`src/rtl/bwc_pkg.sv`:
```
// Shared definitions for the banked write controller: FSM encoding and
// default sizing used by the top and the per-bank address counter.
package bwc_pkg;

  localparam int DEF_DATA_W    = 16;
  localparam int DEF_NUM_BANKS = 2;
  localparam int DEF_ADDR_W    = 15;
  localparam int DEF_LEN_W     = 10;

  typedef enum logic {
    IDLE  = 1'b0,
    WRITE = 1'b1
  } state_e;

endpackage

```
`src/rtl/bank_addr_counter.sv`:
```
// Per-bank write address: steps by one on each write, wraps to zero once the
// current value reaches the last valid address, and can be parked at all-ones.
module bank_addr_counter
  import bwc_pkg::*;
#(
  parameter int ADDR_W = DEF_ADDR_W
) (
  input  logic              clk,
  input  logic              load_ones_i,
  input  logic              inc_i,
  input  logic [ADDR_W-1:0] last_addr_i,
  output logic [ADDR_W-1:0] addr_o
);

  logic [ADDR_W-1:0] addr_q;
  logic [ADDR_W-1:0] addr_d;

  // '>=' rather than '==' so a parked all-ones value (or a shrunk depth) wraps to 0
  always_comb begin
    addr_d = addr_q;
    if (inc_i) begin
      addr_d = (addr_q >= last_addr_i) ? '0 : addr_q + ADDR_W'(1);
    end
  end

  always_ff @(posedge clk) begin
    if (load_ones_i) begin
      addr_q <= '1;
    end else begin
      addr_q <= addr_d;
    end
  end

  assign addr_o = addr_q;

endmodule

```
`src/rtl/bank_write_control.sv`:
```
// Splits a sample stream into packages and round-robins each word across
// NUM_BANKS memory banks, with registered per-bank data/address/write-enable.
module bank_write_control
  import bwc_pkg::*;
#(
  parameter int DATA_W    = DEF_DATA_W,
  parameter int NUM_BANKS = DEF_NUM_BANKS,
  parameter int ADDR_W    = DEF_ADDR_W,
  parameter int LEN_W     = DEF_LEN_W
) (
  input  logic                        clk,
  input  logic                        rst,
  input  logic                        live_rising,
  input  logic                        get_package,
  input  logic [DATA_W-1:0]           input_data,
  input  logic [LEN_W-1:0]            words_per_bank,
  input  logic [ADDR_W-1:0]           mem_depth,
  output logic [NUM_BANKS*DATA_W-1:0] bank_data,
  output logic [NUM_BANKS*ADDR_W-1:0] bank_addr,
  output logic [NUM_BANKS-1:0]        bank_wren,
  output logic                        complete,
  output logic                        busy,
  output logic [15:0]                 pkg_count,
  output logic                        restart_err
);

  localparam int BANK_W = $clog2(NUM_BANKS);
  localparam int KW     = LEN_W + BANK_W;

  state_e                state_q;
  logic [KW-1:0]         k_q;
  logic [LEN_W-1:0]      wpb_q;
  logic [ADDR_W-1:0]     depth_q;
  logic [NUM_BANKS-1:0]  wren_q;
  logic                  complete_q;
  logic [15:0]           pkg_count_q;
  logic                  restart_err_q;

  logic                  hdr;
  logic                  is_last;
  logic [KW-1:0]         last_k;
  logic [BANK_W-1:0]     wr_bank;
  logic [NUM_BANKS-1:0]  wr_en;
  logic [ADDR_W-1:0]     last_addr;

  assign hdr       = get_package && (words_per_bank != '0);
  assign last_k    = {wpb_q, {BANK_W{1'b0}}} - KW'(1);
  assign is_last   = (k_q == last_k);
  assign wr_bank   = k_q[BANK_W-1:0];
  assign last_addr = depth_q - ADDR_W'(1);

  // The word sampled this cycle is committed only if nothing is resetting the run
  assign wr_en = (state_q == WRITE && !rst && !live_rising)
               ? (NUM_BANKS'(1) << wr_bank) : '0;

  always_ff @(posedge clk) begin
    if (rst) begin
      state_q       <= IDLE;
      k_q           <= '0;
      wpb_q         <= '0;
      depth_q       <= '0;
      wren_q        <= '0;
      complete_q    <= 1'b0;
      pkg_count_q   <= '0;
      restart_err_q <= 1'b0;
    end else if (live_rising) begin
      state_q       <= IDLE;
      k_q           <= '0;
      wren_q        <= '0;
      complete_q    <= 1'b0;
      pkg_count_q   <= '0;
      restart_err_q <= 1'b0;
    end else begin
      wren_q     <= wr_en;
      complete_q <= 1'b0;
      case (state_q)
        IDLE: begin
          if (hdr) begin
            wpb_q   <= words_per_bank;
            depth_q <= mem_depth;
            k_q     <= '0;
            state_q <= WRITE;
          end
        end
        WRITE: begin
          if (is_last) begin
            complete_q  <= 1'b1;
            pkg_count_q <= pkg_count_q + 16'd1;
          end
          if (hdr) begin
            // A header on the final word is a clean back-to-back start
            if (!is_last) begin
              restart_err_q <= 1'b1;
            end
            wpb_q   <= words_per_bank;
            depth_q <= mem_depth;
            k_q     <= '0;
          end else if (is_last) begin
            state_q <= IDLE;
            k_q     <= '0;
          end else begin
            k_q <= k_q + KW'(1);
          end
        end
      endcase
    end
  end

  genvar gi;
  generate
    for (gi = 0; gi < NUM_BANKS; gi++) begin : g_bank
      logic [DATA_W-1:0] data_q;

      always_ff @(posedge clk) begin
        if (rst) begin
          data_q <= '0;
        end else if (wr_en[gi]) begin
          data_q <= input_data;
        end
      end

      bank_addr_counter #(
        .ADDR_W(ADDR_W)
      ) u_addr (
        .clk         (clk),
        .load_ones_i (rst | live_rising),
        .inc_i       (wr_en[gi]),
        .last_addr_i (last_addr),
        .addr_o      (bank_addr[gi*ADDR_W +: ADDR_W])
      );

      assign bank_data[gi*DATA_W +: DATA_W] = data_q;
    end
  endgenerate

  assign bank_wren   = wren_q;
  assign complete    = complete_q;
  assign busy        = (state_q == WRITE);
  assign pkg_count   = pkg_count_q;
  assign restart_err = restart_err_q;

endmodule

```
`config.mk`:
```
export PLATFORM = ihp-sg13g2
export DESIGN_NAME = bank_write_control
export DESIGN_NICKNAME = d
export VERILOG_FILES = /design/src/rtl/bwc_pkg.sv /design/src/rtl/bank_addr_counter.sv /design/src/rtl/bank_write_control.sv
export SDC_FILE = /design/constraint.sdc
export NUM_CORES = 1
export LEC_CHECK = 0
export BUFFER_PORTS_ARGS = -buffer_cell sg13g2_buf_2
export CORE_UTILIZATION = 40
export CTS_BUF_LIST = sg13g2_buf_2 sg13g2_buf_4 sg13g2_buf_8
export DETAILED_ROUTE_END_ITERATION = 16
export SLEW_MARGIN = 20
export SYNTH_ARGS = -nofsm -noshare
export SYNTH_HDL_FRONTEND = slang
export SYNTH_SLANG_ARGS = --single-unit
```
`constraint.sdc`:
```
create_clock -name clk -period 2.13 [get_ports clk]
set_clock_uncertainty 0.05 [all_clocks]
set_input_delay 0.426 -clock clk [delete_from_list [all_inputs] [get_ports clk]]
set_output_delay 0.426 -clock clk [all_outputs]
set_load 0.05 [all_outputs]
```
==> impl_metrics.env, run 1 <==
export IMPL_rsz0062_at_grt="yes"
export IMPL_io_buffers=127
export IMPL_areaGrowthSynthToFinish_pct=25.5
export IMPL_rows=48
export IMPL_grt_max_degree=17
export IMPL_fmax_mhz=497
export IMPL_path_class="flip-flop to flip-flop"
export IMPL_max_stage_delay_ps=280
export IMPL_cp_common_cell="buf_2"
export IMPL_synth_most_common_cell="dfrbpq_1"
export IMPL_numCtsBuffers=49
export IMPL_htreeDepth=5
export IMPL_gr_total_overflow=0
export IMPL_ant_nets=0
export IMPL_drv_fanout=1
export IMPL_r2r_cells=12
export IMPL_vias_per_cell=5.60
export IMPL_syn_cell_area_sq_um=13600
export IMPL_synth_top_area_cell="dfrbpq_1"
export IMPL_clkSlewWorstSetupHoldPaths_ps=30
export IMPL_status="finished with violations"
export IMPL_r2r_end="g_bank[0].u_addr.addr_o[1]"
export IMPL_critPathBufInv=3
export IMPL_fp_dieH_microns=219
export IMPL_clockBufferDepth=3
export IMPL_crit_path_cell_trace="or4_1, or4_1, mux2_1, a21oi_1, nand4_1, buf_2, nor4_2, nor3_1, buf_2, buf_2, a221oi_1, o21ai_1"
export IMPL_min_to="g_bank[0].data_q[10]"
export IMPL_slew_headroom_pct=82.3
export IMPL_synth_ff_type="dfrbpq_1"
export IMPL_die_x_microns=219
export IMPL_grt_total_usage_pct=8.06
export IMPL_postSynthAreaPerCell_sq_um=14.3
export IMPL_seq_area_sq_um=5840
export IMPL_vias=7182
export IMPL_synth_area_leaders="dfrbpq_1 (43%), nand2_1 (6.3%), o21ai_1 (5.2%)"
export IMPL_violations="max-fanout violations"
export IMPL_wl_per_cell_microns=22.8
export IMPL_fin_crit_sh_pct=94.4
export IMPL_netlist_area_leader_share_pct=43.0
export IMPL_initialDrtViolationCount=292
export IMPL_yosys_warnings=1
export IMPL_fin_crit_ps=2010
export IMPL_drt_wl_total_mm=29.2
export IMPL_arrival_ps=2140
export IMPL_drive_gt1_share_pct=17.6
export IMPL_cts_tree="done"
export IMPL_max_cap_violations=0
export IMPL_worst_ep_required_time_ps=2250
export IMPL_end_kind="flip-flop"
export IMPL_ir_worst_vdd_uv=5940
export IMPL_synth_seq_cells=119
export IMPL_dp_hpwl_mm=23.1
export IMPL_drc=0
export IMPL_io_pins=128
export IMPL_fin_nets=1320
export IMPL_cts_sinks=119
export IMPL_synthCells=948
export IMPL_multiInputGateArea_sq_um=6750
export IMPL_hold_violations=0
export IMPL_hold_class="primary input to flip-flop"
export IMPL_p_leak_uw=1.10
export IMPL_hold_start="input_data[10]"
export IMPL_synth_commonest_cells="dfrbpq_1 (119), nand2_1 (118), nor2_1 (84), buf_1 (78), o21ai_1 (77)"
export IMPL_crit_family="simple AND/OR/NAND/NOR gates"
export IMPL_dieArea_sq_um=48000
export IMPL_fin_ws_ps=118
export IMPL_path_max_fanout=7
export IMPL_setup_viol_count_final=0
export IMPL_slew_violations=0
export IMPL_yosysSeqAreaShare_pct=43.0
export IMPL_cts_root_buf="buf_8"
export IMPL_gp_congestion=0.558
export IMPL_antenna_found_initial=0
export IMPL_core_sq_um=33400
export IMPL_r2r_start="depth_q[3]"
export IMPL_crit_path_start_kind="flip-flop"
export IMPL_worstMarginPinSlew_ps=443
export IMPL_grt_pass1_wl_mm=46.0
export IMPL_utilization_pct=51.0
export IMPL_pre_cts_slack_ps=-10.6
export IMPL_yosysUniqueCellTypes=35
export IMPL_holdPathStages=3
export IMPL_initial_core_util_pct=40.7
export IMPL_clkLatencyLatePin_ps=300
export IMPL_n_antenna_cell=0
export IMPL_first_pass_iters=4
export IMPL_regToRegSetupSlack_ps=120
export IMPL_p_per_area_nw_per_um2=359
export IMPL_cpMaxStageDelayCell="or4_1"
export IMPL_tap_cells=0
export IMPL_grt_pass1_vias=7270
export IMPL_fillers=2021
where the power goes:
| group | total, uW | switching [uW] | internal (uW) |
|---|---|---|---|
| combinational | 570 | 346 | 224 |
| sequential | 3040 | 33.1 | 3010 |
| clock | 2490 | 801 | 1690 |
tightest hold or removal path: cells and delay by family:
kind,cells,cell delay (ps)
buffers and inverters,1,60
AO/OA/AOI/OAI,1,40
AND/OR/NAND/NOR,1,30
registers in the layout, summed over array words and instances (netlist names):
register and cells:
pkg_count 16, wpb_q 10, depth_q 15, complete 1, g_bank.u_addr.addr_o 30, g_bank.data_q 32
restart_err 1, bank_wren 2, busy 1, k_q 11
cells by family after synthesis:
| family | Yosys count | synth area share [%] |
|---|---|---|
| buf+inv | 132 | 7.66 |
| xor+xnor | 37 | 3.96 |
| flops | 119 | 43.0 |
| compound gates | 187 | 13.8 |
| mux | 5 | 0.669 |
| other cells | 1 | 0.0535 |
| simple gates | 467 | 30.9 |
cell usage in the layout (no fill, tap or decap), drive strengths merged:
cell / synthesis / layout
a22oi: 21 / 21
and4: 8 / 8
a221oi: 19 / 19
and2: 13 / 13
nand2: 118 / 118
nand4: 30 / 30
inv: 36 / 45
mux2: 5 / 5
dfrbpq: 119 / 119
xnor2: 21 / 21
or3: 2 / 2
and3: 7 / 7
nand3b: 5 / 5
nand2b: 53 / 53
nand3: 57 / 57
a21oi: 62 / 62
a21o: 8 / 8
nor2b: 20 / 20
buf: 96 / 303
o21ai: 77 / 77
nor2: 84 / 84
xor2: 16 / 16
or2: 8 / 8
tiehi: 1 / 119
nor4: 19 / 19
nor3: 35 / 35
or4: 8 / 8
layout make-up:
class	count	share of cell area (%)
Clock buffer	49	6.79
Clock inverter	9	0.288
Inverter	36	1.16
Multi-Input combinational cell	696	39.7
Sequential cell	119	34.3
Tie cell	119	5.07
Timing Repair Buffer	254	12.7
per-stage QoR:
step	setup TNS [ps]	cell area [sq um]	hold slack [ps]	total power [uW]	std cells
after floorplan	0	14400	237	3440	1066
after global placement	0	15600	237	3580	1208
after detailed placement	-41.5	15600	243	3590	1208
after CTS	0	16800	215	6100	1269
after global routing	-51.9	17000	212	6320	1282
final	0	17000	244	6100	1282
per-layer routing:
metal   share of wire, %  wire [microns]  track usage (%)
Metal5                 0               0                0
Metal4               3.0             879            0.183
Metal3                44           13000             13.0
Metal2                53           15400             19.7
how the worst max path moves through the flow:
stage / startpoint / cells after the start / endpoint
floorplan: depth_q[4] / 12 / g_bank[0].u_addr.addr_o[1]
global placement: depth_q[0] / 11 / g_bank[0].u_addr.addr_o[4]
detailed placement: depth_q[0] / 11 / g_bank[0].u_addr.addr_o[4]
CTS: depth_q[0] / 12 / g_bank[0].u_addr.addr_o[1]
global route: depth_q[3] / 11 / g_bank[0].u_addr.addr_o[3]
finish: depth_q[3] / 12 / g_bank[0].u_addr.addr_o[1]
what timing repair did:
item | CTS | global route
resized for setup | 1 | 27
setup buffers | 3 | 14
endpoints found under the hold margin | 0 | 0
hold buffers | 0 | 0
gates cloned | 0 | 0
pin swaps | 2 | 16
setup endpoints to repair | 7 | 41
(Power assumes the default switching activity.)
==> run 2: changes to the inputs <==
SYNTH_HIERARCHICAL = 1   (was not set)
==> impl_metrics.env, run 2 <==
export IMPL_p_leak_uw=1.07
export IMPL_ir_worst_vdd_uv=11900
export IMPL_netlist_area_leader_share_pct=43.6
export IMPL_drc=0
export IMPL_violations="max-fanout violations, negative setup slack"
export IMPL_yosysSeqAreaShare_pct=43.6
export IMPL_gp_congestion=0.538
export IMPL_timing_hold_ws_ps=241
export IMPL_initial_core_util_pct=40.4
export IMPL_first_pass_iters=4
export IMPL_synth_top_area_cell="dfrbpq_1"
export IMPL_drv_fanout=1
export IMPL_postSynthAreaPerCell_sq_um=14.5
export IMPL_yosys_warnings=5
export IMPL_synth_area_leaders="dfrbpq_1 (44%), nand2_1 (6.9%), a21oi_1 (5.4%)"
export IMPL_vias_per_cell=5.61
export IMPL_crit_path_start_kind="flip-flop"
export IMPL_areaGrowthSynthToFinish_pct=28.7
export IMPL_top_register="g_bank.data_q"
export IMPL_pre_cts_slack_ps=-43.3
export IMPL_n_antenna_cell=0
export IMPL_path_class="flip-flop to flip-flop"
export IMPL_clkLatencyLatePin_ps=300
export IMPL_antenna_found_initial=0
export IMPL_rsz0062_at_grt="yes"
export IMPL_dp_hpwl_mm=22.5
export IMPL_max_cap_violations=0
export IMPL_ant_nets=0
export IMPL_grt_max_degree=17
export IMPL_cts_tree="done"
export IMPL_worstMarginPinSlew_ps=487
export IMPL_largest_reg_flops=32
export IMPL_grt_pass1_vias=7249
export IMPL_yosysUniqueCellTypes=33
export IMPL_crit_path_cell_trace="or4_1, nor4_2, nand2_1, or2_1, o21ai_1, nand2b_2, buf_2, or2_1, a221oi_1, a22oi_1, and2_1, a221oi_1, buf_2, o21ai_1"
export IMPL_core_sq_um=33100
export IMPL_synth_seq_cells=119
export IMPL_final_common_cell="buf_2"
export IMPL_final_cells=1294
export IMPL_slew_violations=0
export IMPL_synth_commonest_cells="nand2_1 (127), dfrbpq_1 (119), a21oi_1 (80), o21ai_1 (70), and2_1 (64)"
export IMPL_gr_total_overflow=0
export IMPL_layout_common_cells="buf_2 (141), nand2_1 (127), dfrbpq_1 (119), tiehi (119), buf_1 (110)"
export IMPL_hold_violations=0
export IMPL_worst_ep_required_time_ps=2250
export IMPL_synth_most_common_cell="nand2_1"
export IMPL_tap_cells=0
export IMPL_fmax_mhz=461
export IMPL_crit_family="simple AND/OR/NAND/NOR gates"
export IMPL_grt_pass1_wl_mm=45.7
export IMPL_critPathBufInv=2
export IMPL_synth_ff_type="dfrbpq_1"
export IMPL_p_per_area_nw_per_um2=351
export IMPL_fin_nets=1332
export IMPL_io_buffers=127
export IMPL_initialDrtViolationCount=306
export IMPL_fp_dieH_microns=218
export IMPL_die_x_microns=218
export IMPL_holdBufCountCts=0
export IMPL_syn_cell_area_sq_um=13400
export IMPL_path_max_fanout=6
export IMPL_dp_cells=1215
export IMPL_rows=48
export IMPL_hold_class="primary input to flip-flop"
export IMPL_clkSlewWorstSetupHoldPaths_ps=30
export IMPL_max_stage_delay_ps=240
export IMPL_slew_headroom_pct=80.6
export IMPL_drt_wl_total_mm=29.4
export IMPL_fin_crit_ps=2170
export IMPL_clockBufferDepth=3
export IMPL_cpMaxStageDelayCell="or4_1"
export IMPL_arrival_ps=2290
export IMPL_numCtsBuffers=49
export IMPL_cts_root_buf="buf_8"
export IMPL_end_kind="flip-flop"
export IMPL_fin_crit_sh_pct=102
export IMPL_fin_ws_ps=-40.7
export IMPL_dieArea_sq_um=47500
export IMPL_io_pins=128
export IMPL_wl_per_cell_microns=22.7
export IMPL_cts_sinks=119
export IMPL_grt_total_usage_pct=8.15
export IMPL_vias=7253
export IMPL_htreeDepth=5
export IMPL_setup_viol_count_final=14
export IMPL_drive_gt1_share_pct=16.2
export IMPL_synthCells=922
export IMPL_status="finished with violations"
## run 2: report_power, final
group | total, uW | switching, uW | internal, uW
Clock | 2490 | 799 | 1690
Combinational | 544 | 311 | 233
Sequential | 3000 | 19.5 | 2980
## run 2: what timing repair did
| action | CTS | global route |
|---|---|---|
| setup buffers | 7 | 14 |
| endpoints found under the setup margin | 15 | 30 |
| pin swaps | 5 | 34 |
| gates resized for setup | 3 | 16 |
## run 2: final cells by class
| type | count | area [sq um] |
|---|---|---|
| clock buffers | 49 | 1160 |
| clock inverters | 9 | 49.0 |
| inverters | 34 | 185 |
| multi-input cells | 702 | 6860 |
| flip-flops and latches | 119 | 5830 |
| tie cells | 119 | 864 |
| fillers | 2010 | 15900 |
| repair buffers | 262 | 2270 |
## run 2: routing by layer
| layer | routed length, microns | global-route usage (%) | share of wire, % |
|---|---|---|---|
| Metal4 | 898 | 0.0836 | 3.1 |
| Metal3 | 13400 | 13.4 | 46 |
| Metal5 | 18 | 0 | 0.061 |
| Metal2 | 15100 | 19.8 | 51 |
## run 2: logic make-up after synthesis
group | share of synthesized area (%)
and+or+nand+nor | 30.3
AOI/OAI and AO/OA | 14.1
DFF | 43.6
buffers and inverters | 5.29
xor gates and xnor gates | 3.91
muxes | 2.71
other | 0.163
## run 2: worst paths after layout
path | startpoint | endpoint | slack [ps] | cells past startpoint
max reg2reg | depth_q[3] | g_bank[0].u_addr/addr_o[9] | -40 | 14
min reg2reg | g_bank[0].data_q[8] | g_bank[0].data_q[8] | 250 | 2
max | depth_q[3] | g_bank[0].u_addr/addr_o[9] | -40 | 14
min | input_data[6] | g_bank[1].data_q[6] | 240 | 3
## run 2: worst min-delay path, cell delays in order
cell and delay [ps]:
buf_2 60, nand2_1 30, o21ai_1 40
## run 2: per-stage QoR
step / total power (uW) / setup TNS, ps / cell area (sq um) / utilization (%)
after CTS: 6030 / -1.72 / 17000 / 51.4
final: 6040 / -360 / 17200 / 52.0
after global placement: 3510 / 0 / 15700 / 47.6
after floorplan: 3350 / -1670 / 14300 / -
after global routing: 6260 / -4670 / 17200 / 52.0
after detailed placement: 3510 / -290 / 15700 / 47.6
==> run 3: changes to the inputs <==
REMOVE_ABC_BUFFERS = 1   (was not set)
==> impl_metrics.env, run 3 (synthesis results as in run 2) <==
export IMPL_worst_ep_required_time_ps=2260
export IMPL_layout_common_cells="buf_2 (147), nand2_1 (127), dfrbpq_1 (119), tiehi (119), buf_1 (99)"
export IMPL_top_register="g_bank.data_q"
export IMPL_wl_per_cell_microns=22.9
export IMPL_dp_hpwl_mm=22.8
export IMPL_htreeDepth=5
export IMPL_vias=7240
export IMPL_numCtsBuffers=49
export IMPL_fin_ws_ps=-48.6
export IMPL_largest_reg_flops=32
export IMPL_die_x_microns=218
export IMPL_dieArea_sq_um=47500
export IMPL_p_per_area_nw_per_um2=349
export IMPL_grt_pass1_wl_mm=46.3
export IMPL_ant_nets=0
export IMPL_path_class="flip-flop to flip-flop"
export IMPL_areaGrowthSynthToFinish_pct=29.9
export IMPL_cpMaxStageDelayCell="or4_1"
export IMPL_slew_violations=0
export IMPL_setup_tns_ps=-276
export IMPL_utilization_pct=52.5
export IMPL_cp_startpoint="depth_q[0]"
export IMPL_endpoint="g_bank[0].u_addr/addr_o[10]"
export IMPL_status="finished with violations"
export IMPL_crit_path_start_kind="flip-flop"
export IMPL_grt_pass1_vias=7339
export IMPL_grt_total_usage_pct=8.26
export IMPL_gp_congestion=0.542
export IMPL_clkLatencyLatePin_ps=300
export IMPL_initial_core_util_pct=40.4
export IMPL_drv_fanout=1
export IMPL_crit_family="simple AND/OR/NAND/NOR gates"
export IMPL_r2r_cells=14
export IMPL_max_stage_delay_ps=230
export IMPL_cts_sinks=119
export IMPL_io_buffers=127
export IMPL_violations="max-fanout violations, negative setup slack"
export IMPL_clockBufferDepth=3
export IMPL_n_antenna_cell=0
export IMPL_max_cap_violations=0
export IMPL_initialDrtViolationCount=288
export IMPL_fp_dieH_microns=218
export IMPL_slew_headroom_pct=83.8
export IMPL_design_area_sq_um=17400
export IMPL_antenna_found_initial=0
export IMPL_worstMarginPinSlew_ps=405
export IMPL_drive_gt1_share_pct=17.3
export IMPL_first_pass_iters=4
export IMPL_vias_per_cell=5.58
export IMPL_timing_hold_ws_ps=241
export IMPL_rows=48
export IMPL_end_kind="flip-flop"
export IMPL_hold_class="flip-flop to flip-flop"
export IMPL_final_common_cell="buf_2"
export IMPL_core_sq_um=33100
export IMPL_fin_crit_ps=2180
export IMPL_critPathBufInv=3
export IMPL_postPlaceCellArea_sq_um=15800
export IMPL_setup_viol_count_final=14
export IMPL_pre_cts_slack_ps=-119
export IMPL_p_leak_uw=1.07
export IMPL_cts_tree="done"
export IMPL_hold_violations=0
export IMPL_arrival_ps=2310
export IMPL_regToRegSetupSlack_ps=-50
export IMPL_fmax_mhz=459
export IMPL_r2r_end="g_bank[0].u_addr/addr_o[10]"
export IMPL_tap_cells=0
export IMPL_holdBufCountCts=0
export IMPL_drc=0
export IMPL_drt_wl_total_mm=29.7
export IMPL_r2r_start="depth_q[0]"
export IMPL_cts_root_buf="buf_8"
export IMPL_ir_worst_vdd_uv=5730
export IMPL_fin_crit_sh_pct=102
export IMPL_path_max_fanout=6
export IMPL_clkSlewWorstSetupHoldPaths_ps=20
export IMPL_rsz0062_at_grt="yes"
export IMPL_crit_cells=14
export IMPL_crit_path_cell_trace="or4_1, nor4_2, nand2_1, or2_1, buf_2, o21ai_1, nand2b_2, or2_1, a221oi_1, a22oi_1, buf_1, a221oi_1, buf_2, o21ai_1"
export IMPL_fin_nets=1335
export IMPL_io_pins=128
export IMPL_grt_max_degree=17
export IMPL_gr_total_overflow=0
## run 3: changes by cell type in the layout (fill, tap and decap cells not counted)
| cell | change |
|---|---|
| buf_8 | +7 |
| a21oi_2 | +1 |
| a21oi_1 | -1 |
| buf_2 | +6 |
| buf_1 | -11 |
| buf_4 | +1 |
## run 3: what timing repair did
action | 4_1_cts | 5_1_grt
pin swaps | 11 | 38
setup endpoints to repair | 30 | 30
setup buffers | 15 | 20
resized for setup | 3 | 25
## run 3: area by class of cell
class,count,area [sq um]
sequential,119,5830
tie,119,864
inverter,34,185
timing repair buffer,265,2430
clock buffer,49,1160
fill,1968,15700
multi-input combinational,702,6860
clock inverter,9,49.0
## run 3: metal layers
layer | GRT usage (%) | up-vias | wire length (microns)
Metal2 | 20.2 | 3168 | 15500
Metal1 | - | 3914 | -
Metal5 | 0 | - | 9
Metal4 | 0 | 2 | 753
Metal3 | 13.5 | 156 | 13500
## run 3: how the worst min path moves through the flow
| stage | startpoint | to | slack, ps | depth (start not counted) |
|---|---|---|---|---|
| after global placement | restart_err | restart_err | 240 | 2 |
| after CTS | input_data[14] | g_bank[1].data_q[14] | 210 | 3 |
| after floorplan | wpb_q[9] | wpb_q[9] | 230 | 2 |
| final | restart_err | restart_err | 240 | 2 |
| after global routing | mem_depth[5] | depth_q[5] | 200 | 3 |
| after detailed placement | restart_err | restart_err | 240 | 2 |
## run 3: stage by stage
step	std cells	power [uW]
2_1_floorplan	974	3320
3_3_place_gp	1208	3500
3_5_place_dp	1208	3510
4_1_cts	1281	6050
5_1_grt	1297	6280
6_report	1297	6060
## run 3: tightest hold or removal path, stage by stage (launching register included)
cell,delay (ps)
dfrbpq_1,170
inv_1,30
a21oi_1,50
## run 3: power breakdown
group | internal [uW] | switching, uW
Combinational | 253 | 317
Clock | 1690 | 798
Sequential | 2980 | 17.9
Total | 4930 | 1130
